**config.mk**
```make
export PLATFORM = asap7
export DESIGN_NAME = ifetch_ctrl_flat
export DESIGN_NICKNAME = d
export VERILOG_FILES = /design/src/rtl/ifetch_ctrl_pkg.sv /design/src/rtl/ifetch_ctrl_if.sv /design/src/rtl/ifetch_ctrl_ifid_reg.sv /design/src/rtl/ifetch_ctrl.sv /design/src/flat_wrapper.sv
export SDC_FILE = /design/constraint.sdc
export NUM_CORES = 1
export LEC_CHECK = 0
export ABC_AREA = 1
export BUFFER_PORTS_ARGS = -buffer_cell BUFx2_ASAP7_75t_R
export CORE_MARGIN = 3
export CORE_UTILIZATION = 55
export CORNER = BC
export CTS_CLUSTER_DIAMETER = 10
export DETAILED_ROUTE_END_ITERATION = 8
export HOLD_SLACK_MARGIN = 3.0
export PLACE_DENSITY = 0.83
export SLEW_MARGIN = 20
export SYNTH_ARGS = -nofsm -noshare
export SYNTH_HDL_FRONTEND = slang
export SYNTH_SLANG_ARGS = --single-unit
```
**constraint.sdc**
```tcl
# times in ps, capacitances in fF
create_clock -name clk -period 245 [get_ports clk]
set_input_delay 12.25 -clock clk [delete_from_list [all_inputs] [get_ports clk]]
set_output_delay 12.25 -clock clk [all_outputs]
set_load 1 [all_outputs]
```
**src/rtl/ifetch_ctrl_pkg.sv**
```systemverilog
// Shared definitions for the instruction-fetch sequencer: state codes,
// default widths and word-alignment helpers.
package ifetch_ctrl_pkg;

    localparam int unsigned PC_W_DEFAULT = 32;

    typedef logic [1:0] fetch_state_t;

    localparam fetch_state_t ST_IDLE = 2'd0;
    localparam fetch_state_t ST_RUN  = 2'd1;
    localparam fetch_state_t ST_HALT = 2'd2;

    localparam logic [31:0] NOP_INSTR       = 32'h0000_0000;
    localparam logic [1:0]  WORD_ALIGN_MASK = 2'b11;

    // True when the two low address bits describe a word-aligned byte address.
    function automatic logic word_aligned(input logic [1:0] low_bits);
        return (low_bits & WORD_ALIGN_MASK) == 2'b00;
    endfunction

endpackage

```
**src/rtl/ifetch_ctrl_if.sv**
```systemverilog
// Fetch-side bus: instruction-memory read port, downstream pipeline
// control (stall/flush/redirect) and the IF/ID register outputs.
interface ifetch_ctrl_if
    import ifetch_ctrl_pkg::*;
#(
    parameter int unsigned PC_W = PC_W_DEFAULT
);

    logic            stall;
    logic            flush;
    logic            redirect_valid;
    logic [PC_W-1:0] redirect_pc;
    logic [PC_W-1:0] imem_pc;
    logic [31:0]     imem_instruction;
    logic [PC_W-1:0] ifid_pc;
    logic [PC_W-1:0] ifid_pc4;
    logic [31:0]     ifid_instr;
    logic            ifid_valid;

    modport master (
        input  stall, flush, redirect_valid, redirect_pc, imem_instruction,
        output imem_pc, ifid_pc, ifid_pc4, ifid_instr, ifid_valid
    );

    modport slave (
        output stall, flush, redirect_valid, redirect_pc, imem_instruction,
        input  imem_pc, ifid_pc, ifid_pc4, ifid_instr, ifid_valid
    );

endinterface

```
**src/rtl/ifetch_ctrl_ifid_reg.sv**
```systemverilog
// IF/ID pipeline register: load captures a valid entry, clear drops
// validity while keeping the payload, otherwise contents are held.
module ifetch_ctrl_ifid_reg #(
    parameter int unsigned DATA_W = 96
) (
    input  logic              clk,
    input  logic              reset,
    input  logic              load,
    input  logic              clear,
    input  logic [DATA_W-1:0] d,
    output logic [DATA_W-1:0] q,
    output logic              valid
);

    // Payload and valid bit; load takes priority over clear.
    always_ff @(posedge clk) begin
        if (reset) begin
            q     <= '0;
            valid <= 1'b0;
        end else if (load) begin
            q     <= d;
            valid <= 1'b1;
        end else if (clear) begin
            valid <= 1'b0;
        end
    end

endmodule

```
**src/rtl/ifetch_ctrl.sv**
```systemverilog
// Instruction-fetch sequencer: PC register, IDLE/RUN/HALT control,
// redirect/stall/flush handling, end-of-program and illegal-target detection.
module ifetch_ctrl
    import ifetch_ctrl_pkg::*;
#(
    parameter int unsigned     PC_W       = PC_W_DEFAULT,
    parameter logic [PC_W-1:0] RESET_PC   = '0,
    parameter int unsigned     IMEM_WORDS = 64
) (
    input  logic                clk,
    input  logic                reset,
    input  logic                start,
    ifetch_ctrl_if.master       bus,
    output logic [31:0]         fetch_count,
    output logic                halted,
    output logic                fault,
    output logic [1:0]          state
);

    localparam logic [PC_W+1:0] PC_LIMIT = (PC_W+2)'(4 * IMEM_WORDS);
    localparam logic [PC_W-1:0] LAST_PC  = PC_W'(4 * IMEM_WORDS - 4);
    localparam int unsigned     IFID_W   = 2 * PC_W + 32;

    fetch_state_t    state_q;
    fetch_state_t    state_next;
    logic [PC_W-1:0] pc;
    logic [PC_W-1:0] pc_next;
    logic [PC_W-1:0] pc_plus4;
    logic [31:0]     count_next;
    logic            fault_next;
    logic            redirect_bad;
    logic            ifid_load;
    logic            ifid_clear;
    logic [IFID_W-1:0] ifid_d;
    logic [IFID_W-1:0] ifid_q;

    assign pc_plus4 = pc + PC_W'(4);
    assign ifid_d   = {pc, pc_plus4, bus.imem_instruction};

    // Next-state, PC and IF/ID control; redirect > flush > stall > normal fetch.
    always_comb begin
        redirect_bad = !word_aligned(bus.redirect_pc[1:0])
                       || ({2'b00, bus.redirect_pc} >= PC_LIMIT);
        state_next   = state_q;
        pc_next      = pc;
        count_next   = fetch_count;
        fault_next   = fault;
        ifid_load    = 1'b0;
        ifid_clear   = 1'b0;
        case (state_q)
            ST_IDLE: begin
                ifid_clear = 1'b1;
                if (start) state_next = ST_RUN;
            end
            ST_RUN: begin
                if (bus.redirect_valid) begin
                    ifid_clear = 1'b1;
                    if (redirect_bad) begin
                        fault_next = 1'b1;
                        state_next = ST_HALT;
                    end else begin
                        pc_next = bus.redirect_pc;
                    end
                end else if (bus.flush) begin
                    ifid_clear = 1'b1;
                end else if (!bus.stall) begin
                    ifid_load  = 1'b1;
                    count_next = fetch_count + 32'd1;
                    if (pc == LAST_PC) state_next = ST_HALT;
                    else               pc_next    = pc_plus4;
                end
            end
            ST_HALT: begin
                // The final captured instruction stays visible only while stalled.
                if (!bus.stall || bus.flush) ifid_clear = 1'b1;
            end
            default: begin
                state_next = ST_IDLE;
                ifid_clear = 1'b1;
            end
        endcase
    end

    // Sequencer state registers.
    always_ff @(posedge clk) begin
        if (reset) begin
            state_q     <= ST_IDLE;
            pc          <= RESET_PC;
            fetch_count <= '0;
            fault       <= 1'b0;
        end else begin
            state_q     <= state_next;
            pc          <= pc_next;
            fetch_count <= count_next;
            fault       <= fault_next;
        end
    end

    ifetch_ctrl_ifid_reg #(
        .DATA_W(IFID_W)
    ) u_ifid_reg (
        .clk   (clk),
        .reset (reset),
        .load  (ifid_load),
        .clear (ifid_clear),
        .d     (ifid_d),
        .q     (ifid_q),
        .valid (bus.ifid_valid)
    );

    assign {bus.ifid_pc, bus.ifid_pc4, bus.ifid_instr} = ifid_q;
    assign bus.imem_pc = pc;
    assign halted      = (state_q == ST_HALT);
    assign state       = state_q;

endmodule

```
**src/flat_wrapper.sv**
```systemverilog
// flat-port wrapper written by rule: the top's interface ports become plain ports
module ifetch_ctrl_flat import ifetch_ctrl_pkg::*;
#(
    parameter int unsigned     PC_W       = PC_W_DEFAULT,
    parameter logic [PC_W-1:0] RESET_PC   = '0,
    parameter int unsigned     IMEM_WORDS = 64
)
  (clk, reset, start, fetch_count, halted, fault, state, bus_stall, bus_flush, bus_redirect_valid, bus_redirect_pc, bus_imem_instruction, bus_imem_pc, bus_ifid_pc, bus_ifid_pc4, bus_ifid_instr, bus_ifid_valid);
  ifetch_ctrl_if #(.PC_W(PC_W)) bus_i ();
  input  logic clk;
  input  logic reset;
  input  logic start;
  output logic [31:0] fetch_count;
  output logic halted;
  output logic fault;
  output logic [1:0] state;
  input wire logic [$bits(bus_i.stall)-1:0] bus_stall;
  input wire logic [$bits(bus_i.flush)-1:0] bus_flush;
  input wire logic [$bits(bus_i.redirect_valid)-1:0] bus_redirect_valid;
  input wire logic [$bits(bus_i.redirect_pc)-1:0] bus_redirect_pc;
  input wire logic [$bits(bus_i.imem_instruction)-1:0] bus_imem_instruction;
  output wire logic [$bits(bus_i.imem_pc)-1:0] bus_imem_pc;
  output wire logic [$bits(bus_i.ifid_pc)-1:0] bus_ifid_pc;
  output wire logic [$bits(bus_i.ifid_pc4)-1:0] bus_ifid_pc4;
  output wire logic [$bits(bus_i.ifid_instr)-1:0] bus_ifid_instr;
  output wire logic [$bits(bus_i.ifid_valid)-1:0] bus_ifid_valid;
  assign bus_i.stall = bus_stall;
  assign bus_i.flush = bus_flush;
  assign bus_i.redirect_valid = bus_redirect_valid;
  assign bus_i.redirect_pc = bus_redirect_pc;
  assign bus_i.imem_instruction = bus_imem_instruction;
  assign bus_imem_pc = bus_i.imem_pc;
  assign bus_ifid_pc = bus_i.ifid_pc;
  assign bus_ifid_pc4 = bus_i.ifid_pc4;
  assign bus_ifid_instr = bus_i.ifid_instr;
  assign bus_ifid_valid = bus_i.ifid_valid;
  ifetch_ctrl #(.PC_W(PC_W), .RESET_PC(RESET_PC), .IMEM_WORDS(IMEM_WORDS)) u_core (.clk(clk), .reset(reset), .start(start), .bus(bus_i), .fetch_count(fetch_count), .halted(halted), .fault(fault), .state(state));
endmodule
```
=== After elaboration in Yosys (flattened, before gate mapping) ===
Cells that the tools add are included.

* Bits in registers: 164
* Input port bits: 70
* Output and inout bits: 165
* Word-level logic and storage cells: 58

* Add/subtract/negate cells: 2
* Magnitude comparators: 1
* Equality and inequality tests: 12
* Multiplexer cells: 22
* Bitwise gates (word level): 4
* Reduce and logical (&&, ||, !) cells: 11

{| class="wikitable"
|+ Operator list
! operator !! count
|-
| $mux 32 || 5
|-
| $add 32x1->32 const B || 1
|-
| $add 32x3->32 const B || 1
|-
| $eq 32x8->1 const B || 1
|-
| $ge 32x9->1 const B || 1
|-
| $mux 2 || 6
|-
| $mux 1 || 9
|-
| $ne 2x2->1 const B || 3
|-
| $ne 3x2->1 const B || 2
|-
| $ne 3x3->1 const B || 2
|-
| $pmux 2 s3 || 1
|-
| $reduce_and 6->1 || 1
|-
| $reduce_and 5->1 || 1
|-
| $logic_not 2->1 || 2
|-
| $ne 2x1->1 const B || 2
|-
| $not 1->1 || 4
|-
| $reduce_and 4->1 || 1
|-
| $reduce_and 3->1 || 1
|-
| $eq 2x1->1 const B || 1
|-
| $eq 2x2->1 const B || 1
|-
| $logic_not 1->1 || 2
|-
| $logic_or 1x1->1 || 2
|-
| $pmux 1 s2 || 1
|-
| $reduce_bool 2->1 || 1
|}

=== Logic depth before layout (Yosys ltp) ===
Gate-level depths: netlist of the first run.

* Depth after elaboration: 6
* Depth in mapped cells: 11
* Mapped depth without buffers: 10

=== Hierarchy ===
A second synthesis of the first run with hierarchy kept.

* Cell total of the unflattened synthesis: 1299
* Area total of the unflattened synthesis: 149.693 um^2

{| class="wikitable"
|+ By module, submodules not included
! module !! times used !! cells each !! area an instance (um^2) !! seq. area each (um^2)
|-
| ifetch_ctrl || 1 || 781 || 85.278 || 19.537
|-
| ifetch_ctrl_ifid_reg || 1 || 518 || 64.414 || 28.285
|}

=== Worst setup path before layout of the first run ===
OpenSTA, ideal clock, no wires.

* Path kind: register to register
* Start: reg u_core.pc[2], in the netlist u_core.bus.imem_pc[2]
* End: reg u_core.u_ifid_reg.q[55]
* Library setup time: 15.1 ps
* Arrival time: 194.0 ps
* Data required time: 229.9 ps
* Slack: 35.9 ps
* Stages on the path, launching flop included: 9
* Buffers on the path: 0
* Clock period less this slack: 209.1 ps
* Cells stage by stage: DFFHQNx1 NOR2x2 NAND2x2 NOR2x2 INVx5 NOR2x2 NAND2x2 XOR2x1 OA21x2

* Longest elaborated chain between the ends: 1

{| class="wikitable"
|+ Ends and longest elaborated chain
! element !! line !! text
|-
| start, declared || ifetch_ctrl.sv:26 || <nowiki>logic [PC_W-1:0] pc;</nowiki>
|-
| start signal, assigned || ifetch_ctrl.sv:93 || <nowiki>pc <= pc_next;</nowiki>
|-
| $add 32x3->32 || ifetch_ctrl.sv:37 || <nowiki>assign pc_plus4 = pc + PC_W'(4);</nowiki>
|-
| end signal, assigned || ifetch_ctrl_ifid_reg.sv:18 || <nowiki>q <= '0;</nowiki>
|-
| end signal, assigned || ifetch_ctrl_ifid_reg.sv:21 || <nowiki>q <= d;</nowiki>
|-
| end, declared || ifetch_ctrl_ifid_reg.sv:11 || <nowiki>output logic [DATA_W-1:0] q,</nowiki>
|}

Every way passes these cells.
A chain may end at the register's enable or synchronous reset.

=== Worst setup path in the final report of the first run ===
* Start: reg u_core.state_q[1], in the netlist u_core.state[1]
* End: reg u_core.u_ifid_reg.q[3]

* Longest elaborated chain between the ends: 2

{| class="wikitable"
|+ Ends and longest elaborated chain
! element !! line !! text
|-
| start, declared || ifetch_ctrl.sv:24 || <nowiki>fetch_state_t state_q;</nowiki>
|-
| start signal, assigned || ifetch_ctrl.sv:92 || <nowiki>state_q <= state_next;</nowiki>
|-
| $eq 2x1->1 || ifetch_ctrl.sv:50 || <nowiki>case (state_q)</nowiki>
|-
| $mux 1 || ifetch_ctrl.sv:50 ||
|}

Every way passes these cells.

==> results of run 1 <==
## stage by stage
stage | instance area, um2 | std cells | power (mW)
5_1_grt | 160 | 1534 | 2.28
2_1_floorplan | 124 | 1021 | 1.19
4_1_cts | 159 | 1530 | 2.24
6_report | 160 | 1534 | 2.23
3_3_place_gp | 141 | 1325 | 1.25
3_5_place_dp | 141 | 1325 | 1.25
## how the worst min path moves through the flow
stage,depth (start not counted),endpoint
3_5_place_dp,3,u_core.state[0]
4_1_cts,5,u_core.fetch_count[2]
3_3_place_gp,3,u_core.state[0]
5_1_grt,5,u_core.fetch_count[2]
6_report,4,u_core.u_ifid_reg.q[43]
2_1_floorplan,2,u_core.state[0]
## cells in the mapped netlist
master / number
AOI21x1: 65
INVx2: 6
NOR2x2: 8
NOR2x1: 91
OR2x2: 3
BUFx2: 37
OA211x2: 3
NOR3x2: 1
BUFx4f: 1
XNOR2x2: 1
OR4x1: 3
NAND2x1: 131
NAND3x1: 21
AO21x1: 36
XOR2x1: 1
BUFx6f: 1
OAI21x1: 27
DFFHQNx1: 162
AND2x2: 23
BUFx12f: 2
BUFx3: 10
NAND2x2: 3
OR3x1: 1
OA21x2: 150
INVx1: 180
XOR2x2: 15
NAND3x2: 2
INVx3: 1
AND3x1: 25
NOR3x1: 7
AND4x1: 2
INVx5: 2
## cells in the final DEF (no fill, tap or decap), types with 2 or more instances in the layout
master,netlist,routed
NOR2x1,91,91
BUFx4f,1,2
INVx2,6,7
BUFx2,37,409
BUFx10,0,16
OR4x1,3,3
NAND3x2,2,2
INVx5,2,6
NOR2x2,8,8
BUFx12,0,2
BUFx3,10,12
NAND3x1,21,21
INVx3,1,4
AND2x2,23,23
NAND2x1,131,130
OA21x2,150,150
DFFHQNx1,162,162
OR2x2,3,3
INVx1,180,179
AND3x1,25,25
AOI21x1,65,65
OA211x2,3,3
NOR3x1,7,7
NAND2x2,3,4
OAI21x1,27,27
XOR2x2,15,15
BUFx6f,1,5
AO21x1,36,36
## registers in the layout, summed over array words and instances (netlist names)
register and cells:
u_core.fault 1, u_core.fetch_count 32, u_core.state 2, u_core.u_ifid_reg.q 94, u_core.bus.imem_pc 32, u_core.u_ifid_reg.valid 1
## cell type report
| cell class | count | area, um2 |
|---|---|---|
| multi-input cells | 619 | 63.8 |
| fillers | 1030 | 58.3 |
| flip-flops and latches | 162 | 47.2 |
| repair buffers | 424 | 31.4 |
| inverters | 189 | 8.51 |
| clock buffers | 24 | 4.65 |
| well taps | 108 | 3.15 |
| clock inverters | 8 | 0.977 |
## per-layer routing
metal | part of all wire (%) | wire length [um] | track usage (%) | vias to the layer above
M1 | - | - | - | 3965
M2 | 33 | 1120 | 18.2 | 5216
M3 | 45 | 1530 | 17.5 | 650
M4 | 15 | 518 | 5.32 | 149
M5 | 6.0 | 203 | 3.22 | 4
M6 | 0 | 0 | 0 | 0
M7 | 0 | 0 | 0 | -
## cells by family (layout without fill, tap and decap cells)
family	count (synthesis)	in the layout	synth area share (%)
compound gates	281	281	23.9
buf+inv	240	645	10.4
simple gates	321	321	25.4
xor+xnor	17	17	2.21
flops	162	162	38.1
## critical path: cells and delay by family, from the launching register on
family | cells | cell delay (ps)
flops | 1 | 44
compound gates | 1 | 38
simple gates | 3 | 49
buf+inv | 3 | 46
## where the power goes
part / switching, mW / internal, mW
sequential: 0.00871 / 1.02
combinational: 0.116 / 0.126
clock: 0.413 / 0.546
## repair_timing
action / in CTS / in global routing
hold endpoints to repair: 85 / 0
setup buffers: 0 / 4
setup endpoints to repair: 0 / 29
hold buffers: 173 / 0
==> qor.txt, run 1 <==
Max-Cap Viols = 0
Worst-margin pin slew = 202 ps
Yosys cell types = 32
GRT Util Overall = 9.02%
Hold slack = 6.51 ps
Drc violations = 0
Setup violators final = 7
Fin. Hold Viols = 0
CP endpoint = u_core.u_ifid_reg.q[3]
Largest net degree at the start of global routing = 67
Setup TNS = -30.0 ps
Synthesized area per cell = 0.121 um2
Crit path from = u_core.state[1]
Fin crit share = 102%
Skew final = 4.18 ps
Slew Viols, Final = 0
Critical Path AT = 304 ps
Critical Path End Type = register
Global-route wire length before repair = 5100 um
Clk sinks = 162
Maximum root-to-sink buffer count = 2
Worst reg2reg path startpoint = u_core.state[1]
Die area = 441 um2
Initial Utilization = 56.8%
Fin worst setup slack = -5.45 ps
Syn_nets = 1091
Sequential fraction of the synthesis area = 38.1%
Crit path cell chain = INVx3 > NOR2x2 > AND3x1 > NAND2x2 > BUFx6f > OA21x2 > BUFx2
Netlist Area Pre-Place = 124 um2
Violated checks = setup timing
Critical path class = register to register
Hold/Removal Path Class = input pin to register
Fin crit period = 250 ps
Worst-path maximum fanout = 60
Peak Freq = 3990 MHz
Dpl ws = 22.1 ps
CTS tree = built
# port buffers = 234
Flops & latches, synth = 162
Gr ovfl total = 0
Final RePlAce weighted congestion = 0.545
Pleak = 107 nW
Worst-Skew Late Latency = 63 ps
Final ANT Viol Nets = 0
Slowest cell on the critical path = DFFHQNx1
CTS buffer count = 17
Share of the synthesized area in the top cell type = 38.1%
WL final = 3370 um
Hpwl dp = 2400 um
Diodes inserted = 0
DR vias/cell = 6.51
Root buf cell = BUFx4
Relative slew slack = 36.9%
Wirelength per Cell = 2.19 um
Post-CTS sizing = 0
Vias in the first global route = 9508
Num rows = 54
Largest area contributor in the netlist = DFFHQNx1
Routed vias = 9984
Share of cells above drive strength 1 = 47.5%
Nets@finish = 1483
Startpoint Class = register
Gate Count Post-Synth = 1021
DRT iter0 DRCs = 226
Chip width = 21.0 um
P per Cell Area = 14000 nW/um2
Max incr delay on CP = 44 ps
Yosys warning count = 1
WP data required = 299 ps
Critical R2R Capture = u_core.u_ifid_reg.q[3]
Hold wc startpoint = reset
Status = complete, but fails checks
Slack of the worst reg-to-reg path = -5 ps
Worst-path clk slew = 14 ps
Area contributors post-synth = DFFHQNx1 38%, OA21x2 12%, NAND2x1 9.3%
DRT Pass-1 Iters = 4
Finished Core Util = 73.3%
P&R area growth vs syn = 29.0%
VDD IR-drop max = 0.00590 V
Top Ports = 235
Register-to-Register Path Depth = 7
H-tree level count = 4
Core box area = 218 um2
RSZ-0062 raised after global routing = no
Die height = 21.0 um
Note: power is estimated with default switching activity, not from simulation.
==> run 2: changes to the inputs <==
--- a/config.mk
+++ b/config.mk
@@ -13,8 +13,10 @@
 export CTS_CLUSTER_DIAMETER = 10
 export DETAILED_ROUTE_END_ITERATION = 8
 export HOLD_SLACK_MARGIN = 3.0
-export PLACE_DENSITY = 0.83
+export PLACE_DENSITY = 0.82
 export SLEW_MARGIN = 20
 export SYNTH_ARGS = -nofsm -noshare
 export SYNTH_HDL_FRONTEND = slang
+export SYNTH_HIERARCHICAL = 1
+export SYNTH_MINIMUM_KEEP_SIZE = 0
 export SYNTH_SLANG_ARGS = --single-unit
==> run 2 against run 1 <==
Final cell count is 21% higher; global-route usage rose by 0.46 points; register-to-register slack better by 14 ps; area after synthesis up 21%; the run now ends clean; sequential cell count up 2; critical endpoint is now u_core/bus.imem_pc[18]; first-iteration DRC count decreased by 42%; fmax increased by 5.8%; non-clock buffer count increased by 47.
==> qor.txt, run 2 <==
Status = finished clean
Share of the synthesized area in the top cell type = 31.9%
Fin crit share = 96.6%
Yosys warning count = 34
CTS buffer count = 17
Initial Utilization = 56.1%
WL final = 4070 um
Critical Path AT = 295 ps
Xor-xnor portion of the synthesized cell area = 2.04%
Critical Path End Type = register
Synthesized area per cell = 0.115 um2
Maximum root-to-sink buffer count = 2
Die height = 22.5 um
Diodes inserted = 0
Worst-path clk slew = 14 ps
Cell Count, Final, Fillers Out = 1862
Netlist Area Pre-Place = 150 um2
Largest net degree at the start of global routing = 40
Routed vias = 12000
Final RePlAce weighted congestion = 0.553
Commonest non-fill, non-tap cells in the layout = 438 x BUFx2, 325 x NOR2x1, 213 x INVx1
Share of cells above drive strength 1 = 34.2%
GRT Util Overall = 9.48%
Root buf cell = BUFx4
Crit path cell chain = NOR2x2 > NAND2x2 > NOR2x2 > NAND2x1 > NOR2x1 > AOI21x1 > NAND3x2 > BUFx10 > NAND2x1 > AOI21x1 > BUFx2
Startpoint Class = register
P&R area growth vs syn = 26.6%
Post-synthesis compound-gate area fraction = 17.8%
Buf+Inv Stages, Crit Path = 2
Chip width = 22.5 um
Core box area = 267 um2
VDD IR-drop max = 0.00914 V
P per Cell Area = 13800 nW/um2
Finished Core Util = 71.0%
Die area = 506 um2
Tot Pwr = 2.62 mW
Worst-path maximum fanout = 30
Num rows = 60
Count leader, synth = NOR2x1
Pleak = 120 nW
Synth top cells by count = 325 x NOR2x1, 213 x INVx1, 164 x DFFHQNx1
Setup violators final = 0
Sequential fraction of the synthesis area = 31.9%
Hold/Removal Path Class = input pin to register
Setup TNS = 0 ps
Max-Cap Viols = 0
Max incr delay on CP = 52 ps
Critical path class = register to register
CP delay by family, top = simple AND/OR/NAND/NOR gates
Gr ovfl total = 0
Gate Count Post-Synth = 1299
# port buffers = 234
Ys async rst share = 0%
Slew Viols, Final = 0
Peak Freq = 4220 MHz
CTS tree = built
Fin. Hold Viols = 0
Reg with most FFs = u_core/u_ifid_reg/q
Largest area contributor in the netlist = DFFHQNx1
Syn_nets = 1369
DRT iter0 DRCs = 132
Adder-Cell Fraction of Synth Area = 0%
DR vias/cell = 6.43
Simple-gate share of the synthesized area = 37.5%
Flops & latches, synth = 164
DRT Pass-1 Iters = 4
Top Ports = 235
Worst-margin pin slew = 126 ps
Placed cells = 1624
RSZ-0062 raised after global routing = no
Relative slew slack = 60.7%
Max reg flops = 96
Final ANT Viol Nets = 0
Drc violations = 0
Yosys cell types = 31
Synth Flop Type = DFFHQNx1
Hpwl dp = 3070 um
Skew final = 5.30 ps
Nets@finish = 1799
Vias in the first global route = 11400
Slowest cell on the critical path = DFFHQNx2
Largest family of logic cells by synthesized area = simple AND/OR/NAND/NOR gates
WP data required = 303 ps
Worst-Skew Late Latency = 64 ps
Fin crit period = 237 ps
H-tree level count = 4
Global-route wire length before repair = 6130 um
Area contributors post-synth = DFFHQNx1 32%, NOR2x1 19%, OAI21x1 12%
Wirelength per Cell = 2.18 um
Clk sinks = 164
Most common cell after layout, fill and taps aside = BUFx2
run 2: kinds of logic after synthesis:
logic type | after synthesis
compound gates | 234
xor+xnor | 19
buf+inv | 280
flops | 164
simple gates | 602
run 2: metrics by stage:
step / worst slack [ps] / hold slack (ps) / instance area [um2]
6_report: 8.22 / 5.02 / 189
5_1_grt: 2.64 / 3.52 / 189
4_1_cts: 4.96 / 3.12 / 189
3_5_place_dp: 11.8 / 29.4 / 167
3_3_place_gp: 16.5 / 29.3 / 167
2_1_floorplan: 2.53 / 6.98 / 150
run 2: layout make-up:
class	count	area, um2
Timing Repair Buffer	471	35.5
Inverter	220	9.75
Clock inverter	6	1.09
Clock buffer	26	6.05
Tap cell	120	3.50
Multi-Input combinational cell	855	85.7
Fill cell	1307	77.3
Sequential cell	164	47.8
run 2: tightest hold or removal path: cells and delay by family:
kind                   cells  cell delay (ps)
AND/OR/NAND/NOR            2               16
buffers and inverters      3               36
AO/OA/AOI/OAI              2               13
run 2: repair_timing:
item	4_1_cts	5_1_grt
setup buffers	0	4
hold endpoints to repair	73	0
endpoints found under the setup margin	0	10
gates resized for setup	0	2
hold buffers	202	0
run 2: layer usage:
metal	vias up	global-route usage (%)	wire length, um
M4	170	4.18	484
M5	4	2.92	202
M7	-	0	0
M6	0	0	0
M2	6225	18.5	1350
M3	751	20.3	2030
M1	4830	-	-
run 2: final timing paths:
path,cells after the start,startpoint,to,slack (ps)
worst max register to register,11,u_core/bus.imem_pc[2],u_core/bus.imem_pc[18],8
worst min register to register,1,u_core/fetch_count[7],u_core/fetch_count[7],40
worst min-delay path,7,bus_redirect_pc[24],u_core/bus.imem_pc[24],5
worst max-delay path,11,u_core/bus.imem_pc[2],u_core/bus.imem_pc[18],8
run 2: power by group:
group          leakage [nW]  internal, mW  switching (mW)
Sequential             27.0          1.05          0.0194
Clock                  6.46         0.725           0.442
Combinational          86.7         0.164           0.214
==> run 3: changes to the inputs <==
--- a/config.mk
+++ b/config.mk
@@ -13,7 +13,7 @@
 export CTS_CLUSTER_DIAMETER = 10
 export DETAILED_ROUTE_END_ITERATION = 8
 export HOLD_SLACK_MARGIN = 3.0
-export PLACE_DENSITY = 0.82
+export PLACE_DENSITY = 0.81
 export SLEW_MARGIN = 20
 export SYNTH_ARGS = -nofsm -noshare
 export SYNTH_HDL_FRONTEND = slang
==> run 3 against run 2 <==
Worst hold slack got worse by 0.077 ps; register-to-register slack got worse by 2 ps; cell area rose by 0.75%; largest power group unchanged.
==> qor.txt, run 3 (same netlist as run 2, synthesis figures left out) <==
CTS buffer count = 17
Die area = 506 um2
WL final = 4090 um
Startpoint Class = register
Fin crit period = 239 ps
Clk sinks = 164
Hpwl dp = 3130 um
Multi-input gate area = 85.7 um2
Diodes inserted = 0
# port buffers = 234
WP data required = 304 ps
Worst-path clk slew = 14 ps
Skew final = 4.81 ps
Peak Freq = 4180 MHz
P&R area growth vs syn = 27.5%
Final ANT Viol Nets = 0
Max-Cap Viols = 0
P per Cell Area = 13400 nW/um2
Worst-Skew Late Latency = 64 ps
Nets@finish = 1811
Buf+Inv Stages, Crit Path = 2
Num rows = 60
RSZ-0062 raised after global routing = no
Chip width = 22.5 um
DRT iter0 DRCs = 196
Critical Path AT = 298 ps
Fin. Hold Viols = 0
Top Ports = 235
Relative slew slack = 53.6%
Reg area = 47.8 um2
Setup TNS = 0 ps
Max reg flops = 96
WL M3 = 2030 um
Root buf cell = BUFx4
Slowest cell on the critical path = DFFHQNx1
Dpl ws = 4.80 ps
Number of fillers in the final layout = 1337
Setup violators final = 0
Critical path class = register to register
Vias in the first global route = 11400
Most common cell after layout, fill and taps aside = BUFx2
VDD IR-drop max = 0.0100 V
GRT Util Overall = 9.50%
Reg with most FFs = u_core/u_ifid_reg/q
Crit path cell chain = NOR2x2 > NAND2x2 > NOR2x2 > NAND2x1 > NOR2x1 > AOI21x1 > NAND3x2 > BUFx6f > NAND2x1 > AOI21x1 > BUFx2
DRT Pass-1 Iters = 6
Routed vias = 11900
Drc violations = 0
Wirelength per Cell = 2.18 um
DR vias/cell = 6.37
Fin worst setup slack = 5.99 ps
Worst-margin pin slew = 148 ps
Gr ovfl total = 0
Worst-path maximum fanout = 11
Share of cells above drive strength 1 = 34.6%
Die height = 22.5 um
Routed M2 length = 1370 um
CP delay by family, top = simple AND/OR/NAND/NOR gates
Critical Path End Type = register
Status = finished clean
Core box area = 267 um2
Largest net degree at the start of global routing = 40
Global-route wire length before repair = 6130 um
Initial Utilization = 56.1%
Final RePlAce weighted congestion = 0.575
Pleak = 121 nW
Fin crit share = 97.6%
Slew Viols, Final = 0
H-tree level count = 4
Maximum root-to-sink buffer count = 2
M4 routed WL = 460 um
CTS tree = built
Hold/Removal Path Class = input pin to register
Max incr delay on CP = 50 ps
Commonest non-fill, non-tap cells in the layout = 437 x BUFx2, 325 x NOR2x1, 213 x INVx1
==> run 3: final cells by class <==
cell class              instances  area share (%)
flip-flops and latches        164            25.1
inverters                     220            5.12
clock inverters                 9            1.00
repair buffers                483            19.4
multi-input cells             855            44.9
clock buffers                  23            2.70
well taps                     120            1.83
==> run 3: path summary, 6_finish.rpt <==
path | cells past startpoint | from | slack [ps] | end
worst min-delay path | 7 | bus_redirect_pc[30] | 5 | u_core/bus.imem_pc[30]
worst max register to register | 11 | u_core/bus.imem_pc[3] | 6 | u_core/bus.imem_pc[18]
worst min register to register | 1 | u_core/fetch_count[7] | 41 | u_core/fetch_count[7]
worst max-delay path | 11 | u_core/bus.imem_pc[3] | 6 | u_core/bus.imem_pc[18]
==> run 3: worst register-to-register path: cells and delay by family (launching register included) <==
family                 cells  stage delay (ps)
buffers and inverters      2               47
AO/OA/AOI/OAI              2               27
AND/OR/NAND/NOR            7              112
flip-flops                 1               50
==> run 3: layer usage <==
metal | vias to the layer above | GRT usage (%) | part of all wire (%)
M1 | 4854 | - | -
M7 | - | 0 | 0
M5 | 0 | 3.33 | 5.6
M6 | 0 | 0 | 0
M2 | 6269 | 18.1 | 34
M4 | 154 | 4.31 | 11
M3 | 669 | 20.3 | 50
==> run 3: metrics by stage <==
stage          std cells  hold WS (ps)  util [%]  total power [mW]  cell area [um2]
3_5_place_dp        1634          29.6      63.2              1.43              169
4_1_cts             1869          3.06      71.4              2.56              190
2_1_floorplan       1299          6.98         -              1.34              150
3_3_place_gp        1634          29.3      63.2              1.42              169
6_report            1874          4.94      71.6              2.55              191
5_1_grt             1874          4.15      71.6              2.61              191
==> run 3: report_power, final <==
part	switching (mW)	internal [mW]	leakage, nW
Combinational	0.218	0.175	88.4
Clock	0.463	0.629	5.88
Sequential	0.0179	1.05	27.0
Total	0.699	1.85	121
==> run 3: timing repair <==
action	CTS	global route
setup endpoints to repair	0	57
setup buffers	0	5
endpoints found under the hold margin	70	0
hold buffers	203	0
gates resized for setup	0	2
